==> src/rtl/program_loader_pkg.sv <==
// Shared definitions for the program loader: stream word width, FSM states and header check causes.
package program_loader_pkg;

  localparam int unsigned WORD_W = 32;

  typedef enum logic [2:0] {
    ST_IDLE,
    ST_HDR,
    ST_LOAD,
    ST_CHECK,
    ST_DONE,
    ST_ERROR
  } state_e;

  typedef enum logic [1:0] {
    HDR_OK,
    HDR_LEN_ZERO,
    HDR_LEN_MAX
  } hdr_cause_e;

  function automatic hdr_cause_e check_header(input logic [WORD_W-1:0] n,
                                              input int unsigned max_words);
    if (n == '0) return HDR_LEN_ZERO;
    if (n > max_words) return HDR_LEN_MAX;
    return HDR_OK;
  endfunction

endpackage

==> src/rtl/program_loader_if.sv <==
// Valid/ready word stream carrying the program image into the loader.
interface program_loader_if #(
  parameter int unsigned DATA_W = 32
);
  logic              s_valid;
  logic [DATA_W-1:0] s_data;
  logic              s_ready;

  modport master (output s_valid, output s_data, input s_ready);
  modport slave  (input s_valid, input s_data, output s_ready);
endinterface

==> src/rtl/program_loader_checksum.sv <==
// Wrap-around sum of payload words, cleared at the start of each load.
module loader_checksum
  import program_loader_pkg::*;
#(
  parameter int unsigned DATA_W = WORD_W
) (
  input  logic              clk,
  input  logic              rst,
  input  logic              clear,
  input  logic              add,
  input  logic [DATA_W-1:0] data,
  output logic [DATA_W-1:0] value
);

  always_ff @(posedge clk or negedge rst) begin
    if (!rst)       value <= '0;
    else if (clear) value <= '0;
    else if (add)   value <= value + data;
  end

endmodule

==> src/rtl/program_loader.sv <==
// Boot loader: header word (payload length) then payload words written to consecutive memory addresses.
// Define PROGRAM_LOADER_CHECKSUM_EN to require a trailing wrap-around sum word after the payload.
module program_loader
  import program_loader_pkg::*;
#(
  parameter int unsigned       DATA_W    = WORD_W,
  parameter int unsigned       ADDR_W    = 32,
  parameter logic [ADDR_W-1:0] BASE_ADDR = '0,
  parameter int unsigned       MAX_WORDS = 1024
) (
  input  logic                clk,
  input  logic                rst,
  input  logic                start,
  program_loader_if.slave     stream,
  output logic                mem_we,
  output logic [ADDR_W-1:0]   mem_addr,
  output logic [DATA_W-1:0]   mem_wdata,
  output logic                cpu_run,
  output logic                busy,
  output logic                done,
  output logic                error,
  output logic [ADDR_W-1:0]   words_loaded
);

  state_e              state_q, state_d;
  logic [ADDR_W-1:0]   len_q, len_d;
  logic [ADDR_W-1:0]   idx_q, idx_d;
  logic                we_d;
  logic [ADDR_W-1:0]   addr_d, words_d;
  logic [DATA_W-1:0]   wdata_d;
  logic                accept;

`ifdef PROGRAM_LOADER_CHECKSUM_EN
  logic                csum_clear, csum_add;
  logic [DATA_W-1:0]   csum_value;

  loader_checksum #(.DATA_W(DATA_W)) u_checksum (
    .clk   (clk),
    .rst   (rst),
    .clear (csum_clear),
    .add   (csum_add),
    .data  (stream.s_data),
    .value (csum_value)
  );
`endif

  assign stream.s_ready = (state_q inside {ST_HDR, ST_LOAD, ST_CHECK});
  assign accept         = stream.s_ready && stream.s_valid;
  // The trailing write cycle still owns the memory port, and the core is released only after it.
  assign busy           = stream.s_ready || mem_we;
  assign done           = (state_q == ST_DONE) && !mem_we;
  assign cpu_run        = done;
  assign error          = (state_q == ST_ERROR);

  always_comb begin
    state_d = state_q;
    len_d   = len_q;
    idx_d   = idx_q;
    we_d    = 1'b0;
    addr_d  = mem_addr;
    wdata_d = mem_wdata;
    words_d = words_loaded;
`ifdef PROGRAM_LOADER_CHECKSUM_EN
    csum_clear = 1'b0;
    csum_add   = 1'b0;
`endif
    case (state_q)
      ST_IDLE, ST_ERROR: begin
        if (start) begin
          state_d = ST_HDR;
          words_d = '0;
`ifdef PROGRAM_LOADER_CHECKSUM_EN
          csum_clear = 1'b1;
`endif
        end
      end
      ST_HDR: begin
        if (accept) begin
          if (check_header(WORD_W'(stream.s_data), MAX_WORDS) != HDR_OK) begin
            state_d = ST_ERROR;
          end else begin
            len_d   = ADDR_W'(stream.s_data);
            idx_d   = '0;
            state_d = ST_LOAD;
          end
        end
      end
      ST_LOAD: begin
        if (accept) begin
          we_d    = 1'b1;
          addr_d  = BASE_ADDR + idx_q;
          wdata_d = stream.s_data;
          idx_d   = idx_q + ADDR_W'(1);
          words_d = idx_q + ADDR_W'(1);
`ifdef PROGRAM_LOADER_CHECKSUM_EN
          csum_add = 1'b1;
          if (idx_d == len_q) state_d = ST_CHECK;
`else
          if (idx_d == len_q) state_d = ST_DONE;
`endif
        end
      end
`ifdef PROGRAM_LOADER_CHECKSUM_EN
      ST_CHECK: begin
        if (accept) state_d = (stream.s_data == csum_value) ? ST_DONE : ST_ERROR;
      end
`endif
      default: ;
    endcase
  end

  always_ff @(posedge clk or negedge rst) begin
    if (!rst) begin
      state_q      <= ST_IDLE;
      len_q        <= '0;
      idx_q        <= '0;
      mem_we       <= 1'b0;
      mem_addr     <= '0;
      mem_wdata    <= '0;
      words_loaded <= '0;
    end else begin
      state_q      <= state_d;
      len_q        <= len_d;
      idx_q        <= idx_d;
      mem_we       <= we_d;
      mem_addr     <= addr_d;
      mem_wdata    <= wdata_d;
      words_loaded <= words_d;
    end
  end

endmodule

==> src/flat_wrapper.sv <==
// flat-port wrapper written by rule: the top's interface ports become plain ports
module program_loader_flat import program_loader_pkg::*;
#(
  parameter int unsigned       DATA_W    = WORD_W,
  parameter int unsigned       ADDR_W    = 32,
  parameter logic [ADDR_W-1:0] BASE_ADDR = '0,
  parameter int unsigned       MAX_WORDS = 1024
)
  (clk, rst, start, mem_we, mem_addr, mem_wdata, cpu_run, busy, done, error, words_loaded, stream_s_valid, stream_s_data, stream_s_ready);
  program_loader_if #(.DATA_W(DATA_W)) stream_i ();
  input  logic clk;
  input  logic rst;
  input  logic start;
  output logic mem_we;
  output logic [ADDR_W-1:0] mem_addr;
  output logic [DATA_W-1:0] mem_wdata;
  output logic cpu_run;
  output logic busy;
  output logic done;
  output logic error;
  output logic [ADDR_W-1:0] words_loaded;
  input wire logic [$bits(stream_i.s_valid)-1:0] stream_s_valid;
  input wire logic [$bits(stream_i.s_data)-1:0] stream_s_data;
  output wire logic [$bits(stream_i.s_ready)-1:0] stream_s_ready;
  assign stream_i.s_valid = stream_s_valid;
  assign stream_i.s_data = stream_s_data;
  assign stream_s_ready = stream_i.s_ready;
  program_loader #(.DATA_W(DATA_W), .ADDR_W(ADDR_W), .BASE_ADDR(BASE_ADDR), .MAX_WORDS(MAX_WORDS)) u_core (.clk(clk), .rst(rst), .start(start), .stream(stream_i), .mem_we(mem_we), .mem_addr(mem_addr), .mem_wdata(mem_wdata), .cpu_run(cpu_run), .busy(busy), .done(done), .error(error), .words_loaded(words_loaded));
endmodule
==> config.mk <==
export PLATFORM = ihp-sg13g2
export DESIGN_NAME = program_loader_flat
export DESIGN_NICKNAME = d
export VERILOG_FILES = /design/src/rtl/program_loader_pkg.sv /design/src/rtl/program_loader_if.sv /design/src/rtl/program_loader_checksum.sv /design/src/rtl/program_loader.sv /design/src/flat_wrapper.sv
export SDC_FILE = /design/constraint.sdc
export NUM_CORES = 1
export LEC_CHECK = 0
export BUFFER_PORTS_ARGS = -buffer_cell sg13g2_buf_1
export CORE_MARGIN = 30
export CORE_UTILIZATION = 40
export CTS_CLUSTER_SIZE = 8
export DETAILED_ROUTE_END_ITERATION = 10
export HOLD_SLACK_MARGIN = 0.06
export PLACE_DENSITY = 0.63
export SYNTH_ARGS = -nofsm -noshare
export SYNTH_HDL_FRONTEND = slang
export SYNTH_SLANG_ARGS = --single-unit
==> constraint.sdc <==
create_clock -name clk -period 1.9 [get_ports clk]
set_input_delay 0.475 -clock clk [delete_from_list [all_inputs] [get_ports clk]]
set_output_delay 0.475 -clock clk [all_outputs]
set_load 0.1 [all_outputs]
==> flow_summary.json, run 1 <==
{
  "fin_worst_skew_ns": 0.007999,
  "post-route-cell-area_um2": 19130,
  "die_height_um": 259.2,
  "grt.overflow.total": 0,
  "vias_per_cell": 6.062,
  "gpl.final_weighted_congestion": 0.5296,
  "end_kind": "register",
  "drtIter0Drc": 381,
  "cap_viol_max_count": 0,
  "grt.total_usage_pct": 7.077,
  "rr_worst_depth": 10,
  "violations": "max-fanout violations",
  "hold_viol": 0,
  "cp.required_ns": 2.13,
  "numCtsBuffers": 49,
  "cts.clk_slew.worst_paths_ns": 0.03,
  "wl_metal2_mm": 18.43,
  "fin_ws_ns": 0.02441,
  "routed_wirelength_mm": 35.74,
  "rr_startpoint": "u_core.idx_q[0]",
  "synth_top_area_share_pct": 50.64,
  "max_freq_mhz": 533.2,
  "syn_avg_cell_area_um2": 18.30,
  "place_area_um2": 17470,
  "p_leak_nw": 1358,
  "clk_latency_ns": 0.37,
  "setup_viol": 0,
  "drv_fanout": 1,
  "slew_headroom_pct": 81.01,
  "wl_metal4_um": 900,
  "num_rows": 52,
  "r2r-end": "u_core.state_q[2]",
  "die_area_um2": 67170,
  "ys_warn_count": 1,
  "power_density_nw_per_um2": 443.3,
  "utilization_pct": 48.97,
  "hold_path_class": "reg2reg",
  "die_x_um": 259.2,
  "grt_pass1_vias": 7703,
  "drv_slew": 0,
  "cts_tree": "done",
  "hold_path_startpoint": "u_core.words_loaded[11]",
  "nets": 1229,
  "layout_commonest_cell": "buf_1",
  "synthesis.area_um2": 15870,
  "min_period_ns": 1.876,
  "metal3_length_mm": 16.41,
  "yosys_register_bits": 164,
  "core_um2": 39060,
  "h-tree-depth": 5,
  "drtAntennaViolNets": 0,
  "synth_cell_types": 37,
  "grt_pass1_wl_mm": 53.89,
  "antenna_cells": 0,
  "startpoint_type": "register",
  "synth_fp_nets": 903,
  "worstHoldEndpoint": "u_core.words_loaded[11]",
  "rsz0062_at_grt": "yes",
  "netlist_top_cells_area": "dfrbpq_1, mux2_1, o21ai_1",
  "finalCritPeriodShare_pct": 98.72,
  "rrSetupSlack_ns": 0.02,
  "arrival_ns": 2.10,
  "worst_hold_slack_ns": 0.2768,
  "dp_hpwl_mm": 28.69,
  "worst_pin_slew_ns": 0.4762,
  "dp_slack_ns": -0.1024,
  "wl_per_cell_um": 29.89,
  "antenna_found_initial": 0,
  "io_pins": 138,
  "crit_type": "reg2reg",
  "drive_gt1_share_pct": 11.20,
  "num_tap_cells": 0,
  "status": "finished with violations",
  "routed.top_layer": "Metal4",
  "io_buffer_count": 137,
  "start_util_pct": 40.62,
  "drc": 0,
  "grt_max_degree": 17,
  "postCtsHoldBufs": 0,
  "synth_area_leader_cell": "dfrbpq_1",
  "first_pass_iters": 4,
  "synthCells": 867,
  "vias": 7250,
  "ctsLongestPathBuffers": 3,
  "power_mw": 8.479,
  "syn2layout_area_growth_pct": 20.55,
  "peakVddDrop_mv": 10.12,
  "ys_seq_area_share_pct": 50.64,
  "clkSinkCount": 164,
  "final_cell_mix": "buf_1, dfrbpq_1, o21ai_1",
  "clockRootBuffer": "buf_8",
  "crit_fanout": 3,
  "whs_path_depth": 2
}
[where the power goes]
part | switching (mW) | total (mW) | internal (mW)
clock | 1.16 | 3.67 | 2.51
combinational | 0.121 | 0.166 | 0.0451
sequential | 0.00282 | 4.65 | 4.64
total | 1.28 | 8.48 | 7.20
[layer usage]
layer | global-route usage [%] | up-vias
Metal1 | - | 3785
Metal2 | 16.64 | 3326
Metal3 | 12.01 | 139
Metal4 | 0.1107 | 0
Metal5 | 0 | -
[registers in the layout (all words and copies together), names as in the netlist]
signal	flops
u_core.idx_q	32
u_core.words_loaded	32
u_core.mem_we	1
u_core.state_q	3
u_core.mem_wdata	32
u_core.mem_addr	32
u_core.len_q	32
[cell families (layout without fill, tap and decap cells)]
group / Yosys count / in the layout / share of synthesized area, %
xor gates and xnor gates: 50 / 50 / 4.574
and+or+nand+nor: 326 / 326 / 19.29
muxes: 69 / 69 / 7.902
AOI/OAI and AO/OA: 150 / 150 / 9.089
DFF: 164 / 164 / 50.64
buffers and inverters: 108 / 437 / 8.508
[worst max-delay path, cell delays in order, from the launching register on]
cell      delay, ns
dfrbpq_2       0.19
nand4_1        0.13
buf_2          0.13
buf_2          0.09
nor4_2         0.15
and4_1         0.24
xor2_1         0.12
a221oi_1       0.25
nand4_1        0.15
or4_1          0.21
o21ai_1        0.06
[cells in the mapped netlist, drive strengths merged]
master	instances
or4	6
and2	27
buf	87
nand4	27
nand3	22
nand2b	17
nand2	89
or2	8
nor4	22
and3	6
nor2	51
a221oi	5
nand3b	6
nor2b	17
mux2	69
a21o	11
xnor2	36
dfrbpq	164
a22oi	8
xor2	14
and4	15
a21oi	27
nor3	13
inv	21
o21ai	99
[layout make-up]
cell class                      count  area (um^2)
Timing Repair Buffer              362         2914
Multi-Input combinational cell    595         6523
Clock buffer                       50         1511
Inverter                           21        114.3
Clock inverter                      4        21.77
Fill cell                        2244        19930
Sequential cell                   164         8043
[worst max-delay path by stage]
stage | startpoint | to | slack, ns
after CTS | u_core.idx_q[9] | u_core.state_q[2] | 0.008
after global routing | u_core.idx_q[0] | u_core.state_q[2] | -0.14
after global placement | stream_s_data[22] | u_core.idx_q[2] | -0.1
final | u_core.idx_q[0] | u_core.state_q[2] | 0.02
after detailed placement | stream_s_data[22] | u_core.idx_q[2] | -0.10
after floorplan | u_core.mem_we | done | 0.06
[per-stage QoR]
step / cells / TNS [ns]
after global placement: 1131 / -3.488
after global routing: 1196 / -0.2251
after detailed placement: 1132 / -3.763
final: 1196 / 0
after CTS: 1189 / 0
after floorplan: 867 / 0
[repair_timing]
item,in CTS,in global routing
endpoints found under the setup margin,1,2
setup buffers,3,7
pin swaps,5,10
resized for setup,3,12
Power figures use the tool's default switching activity.
==> run 2: changes to the inputs <==
--- a/config.mk
+++ b/config.mk
@@ -12,6 +12,7 @@
 export DETAILED_ROUTE_END_ITERATION = 10
 export HOLD_SLACK_MARGIN = 0.06
 export PLACE_DENSITY = 0.63
+export RECOVER_POWER = 25
 export SYNTH_ARGS = -nofsm -noshare
 export SYNTH_HDL_FRONTEND = slang
 export SYNTH_SLANG_ARGS = --single-unit
==> flow_summary.json, run 2 (synthesis results as in run 1) <==
{
  "drtIter0Drc": 343,
  "power_mw": 8.473,
  "power_frac_comb_pct": 1.9,
  "clk_latency_ns": 0.37,
  "numCtsBuffers": 49,
  "drc": 0,
  "nets": 1229,
  "start_util_pct": 40.62,
  "dp.cells": 1132,
  "drtAntennaViolNets": 0,
  "p_leak_nw": 1359,
  "core_um2": 39060,
  "grt_pass1_wl_mm": 53.89,
  "cts_tree": "done",
  "drv_fanout": 1,
  "worst_path_max_delay_cell": "and4_1",
  "sw_frac_of_total_pct": 15.12,
  "dp_slack_ns": -0.1024,
  "crit_end": "u_core.state_q[2]",
  "hold_viol": 0,
  "fin_worst_skew_ns": 0.007699,
  "first_pass_iters": 5,
  "metal3_length_mm": 16.46,
  "use_metal4_pct": 0.1107,
  "io_buffer_count": 137,
  "cp.depth": 10,
  "crit_type": "reg2reg",
  "startpoint_type": "register",
  "slew_headroom_pct": 81.05,
  "fill_cells": 2248,
  "worst_pin_slew_ns": 0.4750,
  "utilization_pct": 48.85,
  "antenna_cells": 0,
  "die_x_um": 259.2,
  "dp_hpwl_mm": 28.69,
  "clockRootBuffer": "buf_8",
  "final_cell_mix": "buf_1, dfrbpq_1, o21ai_1",
  "internal-power_mw": 7.191,
  "grt_max_degree": 17,
  "power_density_nw_per_um2": 444.1,
  "hold_path_class": "reg2reg",
  "wl_per_cell_um": 29.91,
  "cts.clk_slew.worst_paths_ns": 0.03,
  "r2r-end": "u_core.state_q[2]",
  "end_kind": "register",
  "grt_pass1_vias": 7703,
  "status": "finished with violations",
  "vias": 7277,
  "slowest_delay_ns": 0.25,
  "wl_metal4_um": 820,
  "num_rows": 52,
  "arrival_ns": 2.12,
  "critPathBufInv": 2,
  "max_freq_mhz": 528.5,
  "startpoint": "u_core.idx_q[0]",
  "drv_slew": 0,
  "seqPwrFrac_pct": 54.8,
  "grt.total_usage_pct": 7.077,
  "min_period_ns": 1.892,
  "antenna_found_initial": 0,
  "crit_fanout": 3,
  "gpl.final_weighted_congestion": 0.5296,
  "num_tap_cells": 0,
  "drive_gt1_share_pct": 10.45,
  "vias_per_cell": 6.084,
  "rrSetupSlack_ns": 0.008,
  "die_height_um": 259.2,
  "clkPwrFrac_pct": 43.3,
  "hold_path_startpoint": "u_core.words_loaded[11]",
  "fin_ws_ns": 0.007715,
  "p_switching_mw": 1.281,
  "wl_metal2_mm": 18.48,
  "cp_top_family": "simple AND/OR/NAND/NOR gates",
  "peakVddDrop_mv": 10.12,
  "violations": "max-fanout violations",
  "grt.overflow.total": 0,
  "critical_path.cell_chain": "nand4_1, buf_2, buf_2, nor4_2, and4_1, xor2_1, a221oi_1, nand4_1, or4_1, o21ai_1",
  "grt-busiest-layer": "Metal2",
  "finalCritPeriodShare_pct": 99.59,
  "rr_startpoint": "u_core.idx_q[0]",
  "setup_viol": 0,
  "cp.required_ns": 2.13,
  "layout_commonest_cell": "buf_1",
  "use_metal2_pct": 16.64,
  "worst_hold_slack_ns": 0.2768,
  "h-tree-depth": 5,
  "rsz0062_at_grt": "yes",
  "clkSinkCount": 164,
  "ctsLongestPathBuffers": 3,
  "cap_viol_max_count": 0,
  "fin_cells": 1196,
  "syn2layout_area_growth_pct": 20.25,
  "routed_wirelength_mm": 35.77,
  "die_area_um2": 67170,
  "use_metal3_pct": 12.01,
  "rr_worst_depth": 10,
  "io_pins": 138
}
==> run 2: cell count changes in the layout (fill, tap and decap cells not counted) <==
cell   delta
buf_1     +9
buf_8     -1
buf_2     -5
buf_4     -3
==> run 2: timing repair <==
item	in CTS	in global routing
endpoints found under the setup margin	1	2
hold buffers	0	0
hold endpoints to repair	0	0
resized for setup	3	12
setup buffers	3	7
pin swaps	5	10
==> run 2: layer usage <==
metal	vias up	part of all wire, %
Metal5	-	0.036
Metal4	2	2.3
Metal3	134	46
Metal2	3353	52
Metal1	3788	-
==> run 2: cell type report <==
class	instances	area, um^2	area share (%)
clock buffer	50	1511	7.921
clock inverter	4	21.77	0.1141
inverter	21	114.3	0.5991
multi-input combinational	595	6523	34.19
sequential	164	8043	42.15
timing repair buffer	362	2867	15.02
==> run 2: stage by stage <==
| step | TNS [ns] | instance area, um^2 |
|---|---|---|
| final | 0 | 19080 |
| after floorplan | 0 | 15900 |
| after global placement | -3.488 | 17460 |
| after global routing | -0.2251 | 19080 |
| after detailed placement | -3.763 | 17470 |
| after CTS | 0 | 19030 |
==> run 2: power groups by stage <==
stage          Combinational, mW  Clock (mW)  Sequential [mW]
2_1_floorplan             0.0536           0             4.68
3_5_place_dp               0.168           0             4.68
3_3_place_gp               0.166           0             4.68
6_report                   0.160        3.67             4.65
4_1_cts                    0.169        3.70             4.64
5_1_grt                    0.177        3.86             4.64
==> run 2: worst min-delay path by stage <==
stage	cells after the start	end	slack [ns]
after floorplan	2	u_core.len_q[17]	0.26
after global placement	2	u_core.mem_addr[25]	0.27
after detailed placement	2	u_core.mem_addr[12]	0.27
after CTS	2	u_core.mem_addr[12]	0.28
after global routing	2	u_core.mem_wdata[11]	0.28
final	2	u_core.words_loaded[11]	0.28
==> run 2: worst reg2reg max path, stage by stage, from the launching register on <==
cell and delay (ns):
dfrbpq_2 0.19, nand4_1 0.14, buf_2 0.13, buf_2 0.10, nor4_2 0.16, and4_1 0.25, xor2_1 0.12, a221oi_1 0.25
nand4_1 0.15, or4_1 0.21, o21ai_1 0.06
==> run 3: changes to the inputs <==
--- a/config.mk
+++ b/config.mk
@@ -15,4 +15,5 @@
 export RECOVER_POWER = 25
 export SYNTH_ARGS = -nofsm -noshare
 export SYNTH_HDL_FRONTEND = slang
+export SYNTH_HIERARCHICAL = 1
 export SYNTH_SLANG_ARGS = --single-unit
==> flow_summary.json, run 3 <==
{
  "clkSinkCount": 164,
  "vias": 7130,
  "drv_slew": 0,
  "grt_pass1_vias": 7543,
  "wl_metal4_um": 903,
  "numCtsBuffers": 49,
  "cp.required_ns": 2.15,
  "synthesis.area_um2": 15520,
  "ys_seq_area_share_pct": 51.77,
  "crit_fanout": 6,
  "ctsLongestPathBuffers": 3,
  "power_mw": 8.412,
  "cts_tree": "done",
  "place_area_um2": 17350,
  "postCtsHoldBufs": 0,
  "peakVddDrop_mv": 6.594,
  "netlist_top_cells_area": "dfrbpq_1, mux2_1, o21ai_1",
  "worst_hold_slack_ns": 0.2778,
  "fill_cells": 2212,
  "ys_warn_count": 4,
  "crit_type": "reg2reg",
  "dp_slack_ns": -0.1427,
  "synth_area_leader_cell": "dfrbpq_1",
  "drv_fanout": 1,
  "routed_wirelength_mm": 35.87,
  "grt_max_degree": 17,
  "p_leak_nw": 1335,
  "fin_ws_ns": 0.02246,
  "start_util_pct": 40.22,
  "syn_avg_cell_area_um2": 18.28,
  "syn2layout_area_growth_pct": 22.29,
  "synth_fp_nets": 885,
  "utilization_pct": 49.19,
  "synth.most_common_cell": "dfrbpq_1",
  "arrival_ns": 2.13,
  "worst_pin_slew_ns": 0.4572,
  "metal3_length_mm": 18.20,
  "cts.clk_slew.worst_paths_ns": 0.03,
  "hold_viol": 0,
  "slew_headroom_pct": 81.76,
  "clockRootBuffer": "buf_8",
  "status": "finished with violations",
  "clk_latency_ns": 0.37,
  "grt.total_usage_pct": 7.184,
  "io_pins": 138,
  "yosys_register_bits": 164,
  "vias_per_cell": 6.058,
  "gpl.final_weighted_congestion": 0.5686,
  "drtIter0Drc": 371,
  "die_x_um": 257.0,
  "die_height_um": 257.0,
  "layout_commonest_cell": "buf_1",
  "wl_per_cell_um": 30.48,
  "synth_cell_types": 35,
  "rsz0062_at_grt": "yes",
  "wl_metal2_mm": 16.77,
  "synth_top_area_share_pct": 51.77,
  "die_area_um2": 66040,
  "post-route-cell-area_um2": 18980,
  "setup_viol": 0,
  "num_rows": 52,
  "drive_gt1_share_pct": 10.03,
  "startpoint_type": "register",
  "hold_path_class": "reg2reg",
  "h-tree-depth": 5,
  "drc": 0,
  "first_pass_iters": 5,
  "max_freq_mhz": 532.6,
  "final_cell_mix": "buf_1, dfrbpq_1, o21ai_1",
  "grt.overflow.total": 0,
  "violations": "max-fanout violations",
  "nets": 1210,
  "drtAntennaViolNets": 0,
  "core_um2": 38590,
  "dp_hpwl_mm": 28.19,
  "io_buffer_count": 137,
  "synthTopCellsByCount": "dfrbpq_1, o21ai_1, nand2_1, mux2_1, buf_1",
  "min_period_ns": 1.878,
  "yosys_most_used_dff": "dfrbpq_1",
  "antenna_found_initial": 0,
  "power_density_nw_per_um2": 443.2,
  "antenna_cells": 0,
  "cap_viol_max_count": 0,
  "grt_pass1_wl_mm": 54.12,
  "finalCritPeriodShare_pct": 98.82,
  "multi_input_area_um2": 6572,
  "end_kind": "register",
  "synthCells": 849,
  "num_tap_cells": 0,
  "seq_area_um2": 8047,
  "fin_worst_skew_ns": 0.008204
}
==> run 3: cell count changes in the layout (fill, tap and decap cells not counted), moves of 5 or more <==
| cell | delta |
|---|---|
| nand3_1 | +8 |
| mux2_1 | +10 |
| nor4_1 | -5 |
| a21oi_1 | -8 |
| nand2b_1 | -8 |
| buf_8 | -6 |
| inv_1 | -5 |
| nand3b_1 | +6 |
| nor2_1 | -6 |
| nor2b_1 | -9 |
==> run 3: path summary, 6_finish.rpt <==
kind,start,endpoint,slack (ns),cells past startpoint
hold reg to reg,u_core/words_loaded[19],u_core/words_loaded[19],0.28,2
max in group asynchronous,rst,u_core/words_loaded[26],0.73,4
min in group asynchronous,rst,u_core/state_q[2],0.48,1
hold / removal,u_core/words_loaded[19],u_core/words_loaded[19],0.28,2
setup / recovery,u_core/idx_q[2],u_core/state_q[2],0.02,11
setup reg to reg,u_core/idx_q[2],u_core/state_q[2],0.02,11
==> run 3: worst max-delay path: stages (launching register included) <==
cell      delay [ns]
dfrbpq_2        0.23
buf_2           0.11
nand4_1         0.25
nor4_2          0.15
buf_2           0.13
xnor2_1         0.09
nand3_1         0.11
nor4_2          0.16
nand4_1         0.19
buf_2           0.13
nor4_2          0.11
or2_1           0.10
==> run 3: cells by family after synthesis <==
group | share of synthesized area, %
xor gates and xnor gates | 5.237
AOI/OAI and AO/OA | 8.767
buffers and inverters | 6.535
muxes | 9.002
DFF | 51.77
and+or+nand+nor | 18.69
==> run 3: layout make-up <==
cell class,instances,share of cell area (%)
Clock buffer,50,7.963
Sequential cell,164,42.40
Clock inverter,4,0.1147
Multi-Input combinational cell,588,34.62
Inverter,16,0.4588
Timing Repair Buffer,355,14.44
==> run 3: metal layers <==
metal / track usage, % / up-vias / share of wire, %
Metal1: - / 3736 / -
Metal5: 0 / - / 0
Metal4: 0.04585 / 0 / 2.5
Metal2: 15.98 / 3249 / 47
Metal3: 12.97 / 145 / 51
==> run 3: through the flow <==
step                      std cells  setup TNS, ns
after global routing           1177        -0.1001
final                          1177              0
after floorplan                 849              0
after detailed placement       1121         -5.693
after global placement         1121         -5.684
after CTS                      1175      -0.001755
==> run 3: power breakdown <==
| group | switching [mW] | internal (mW) |
|---|---|---|
| sequential | 0 | 4.65 |
| clock | 1.16 | 2.51 |
| combinational | 0.0681 | 0.0312 |
| total | 1.23 | 7.18 |
==> run 3: timing repair <==
item | 4_1_cts | 5_1_grt
pin swaps | 1 | 13
setup buffers | 0 | 2
gates resized for setup | 3 | 16
endpoints found under the setup margin | 10 | 18
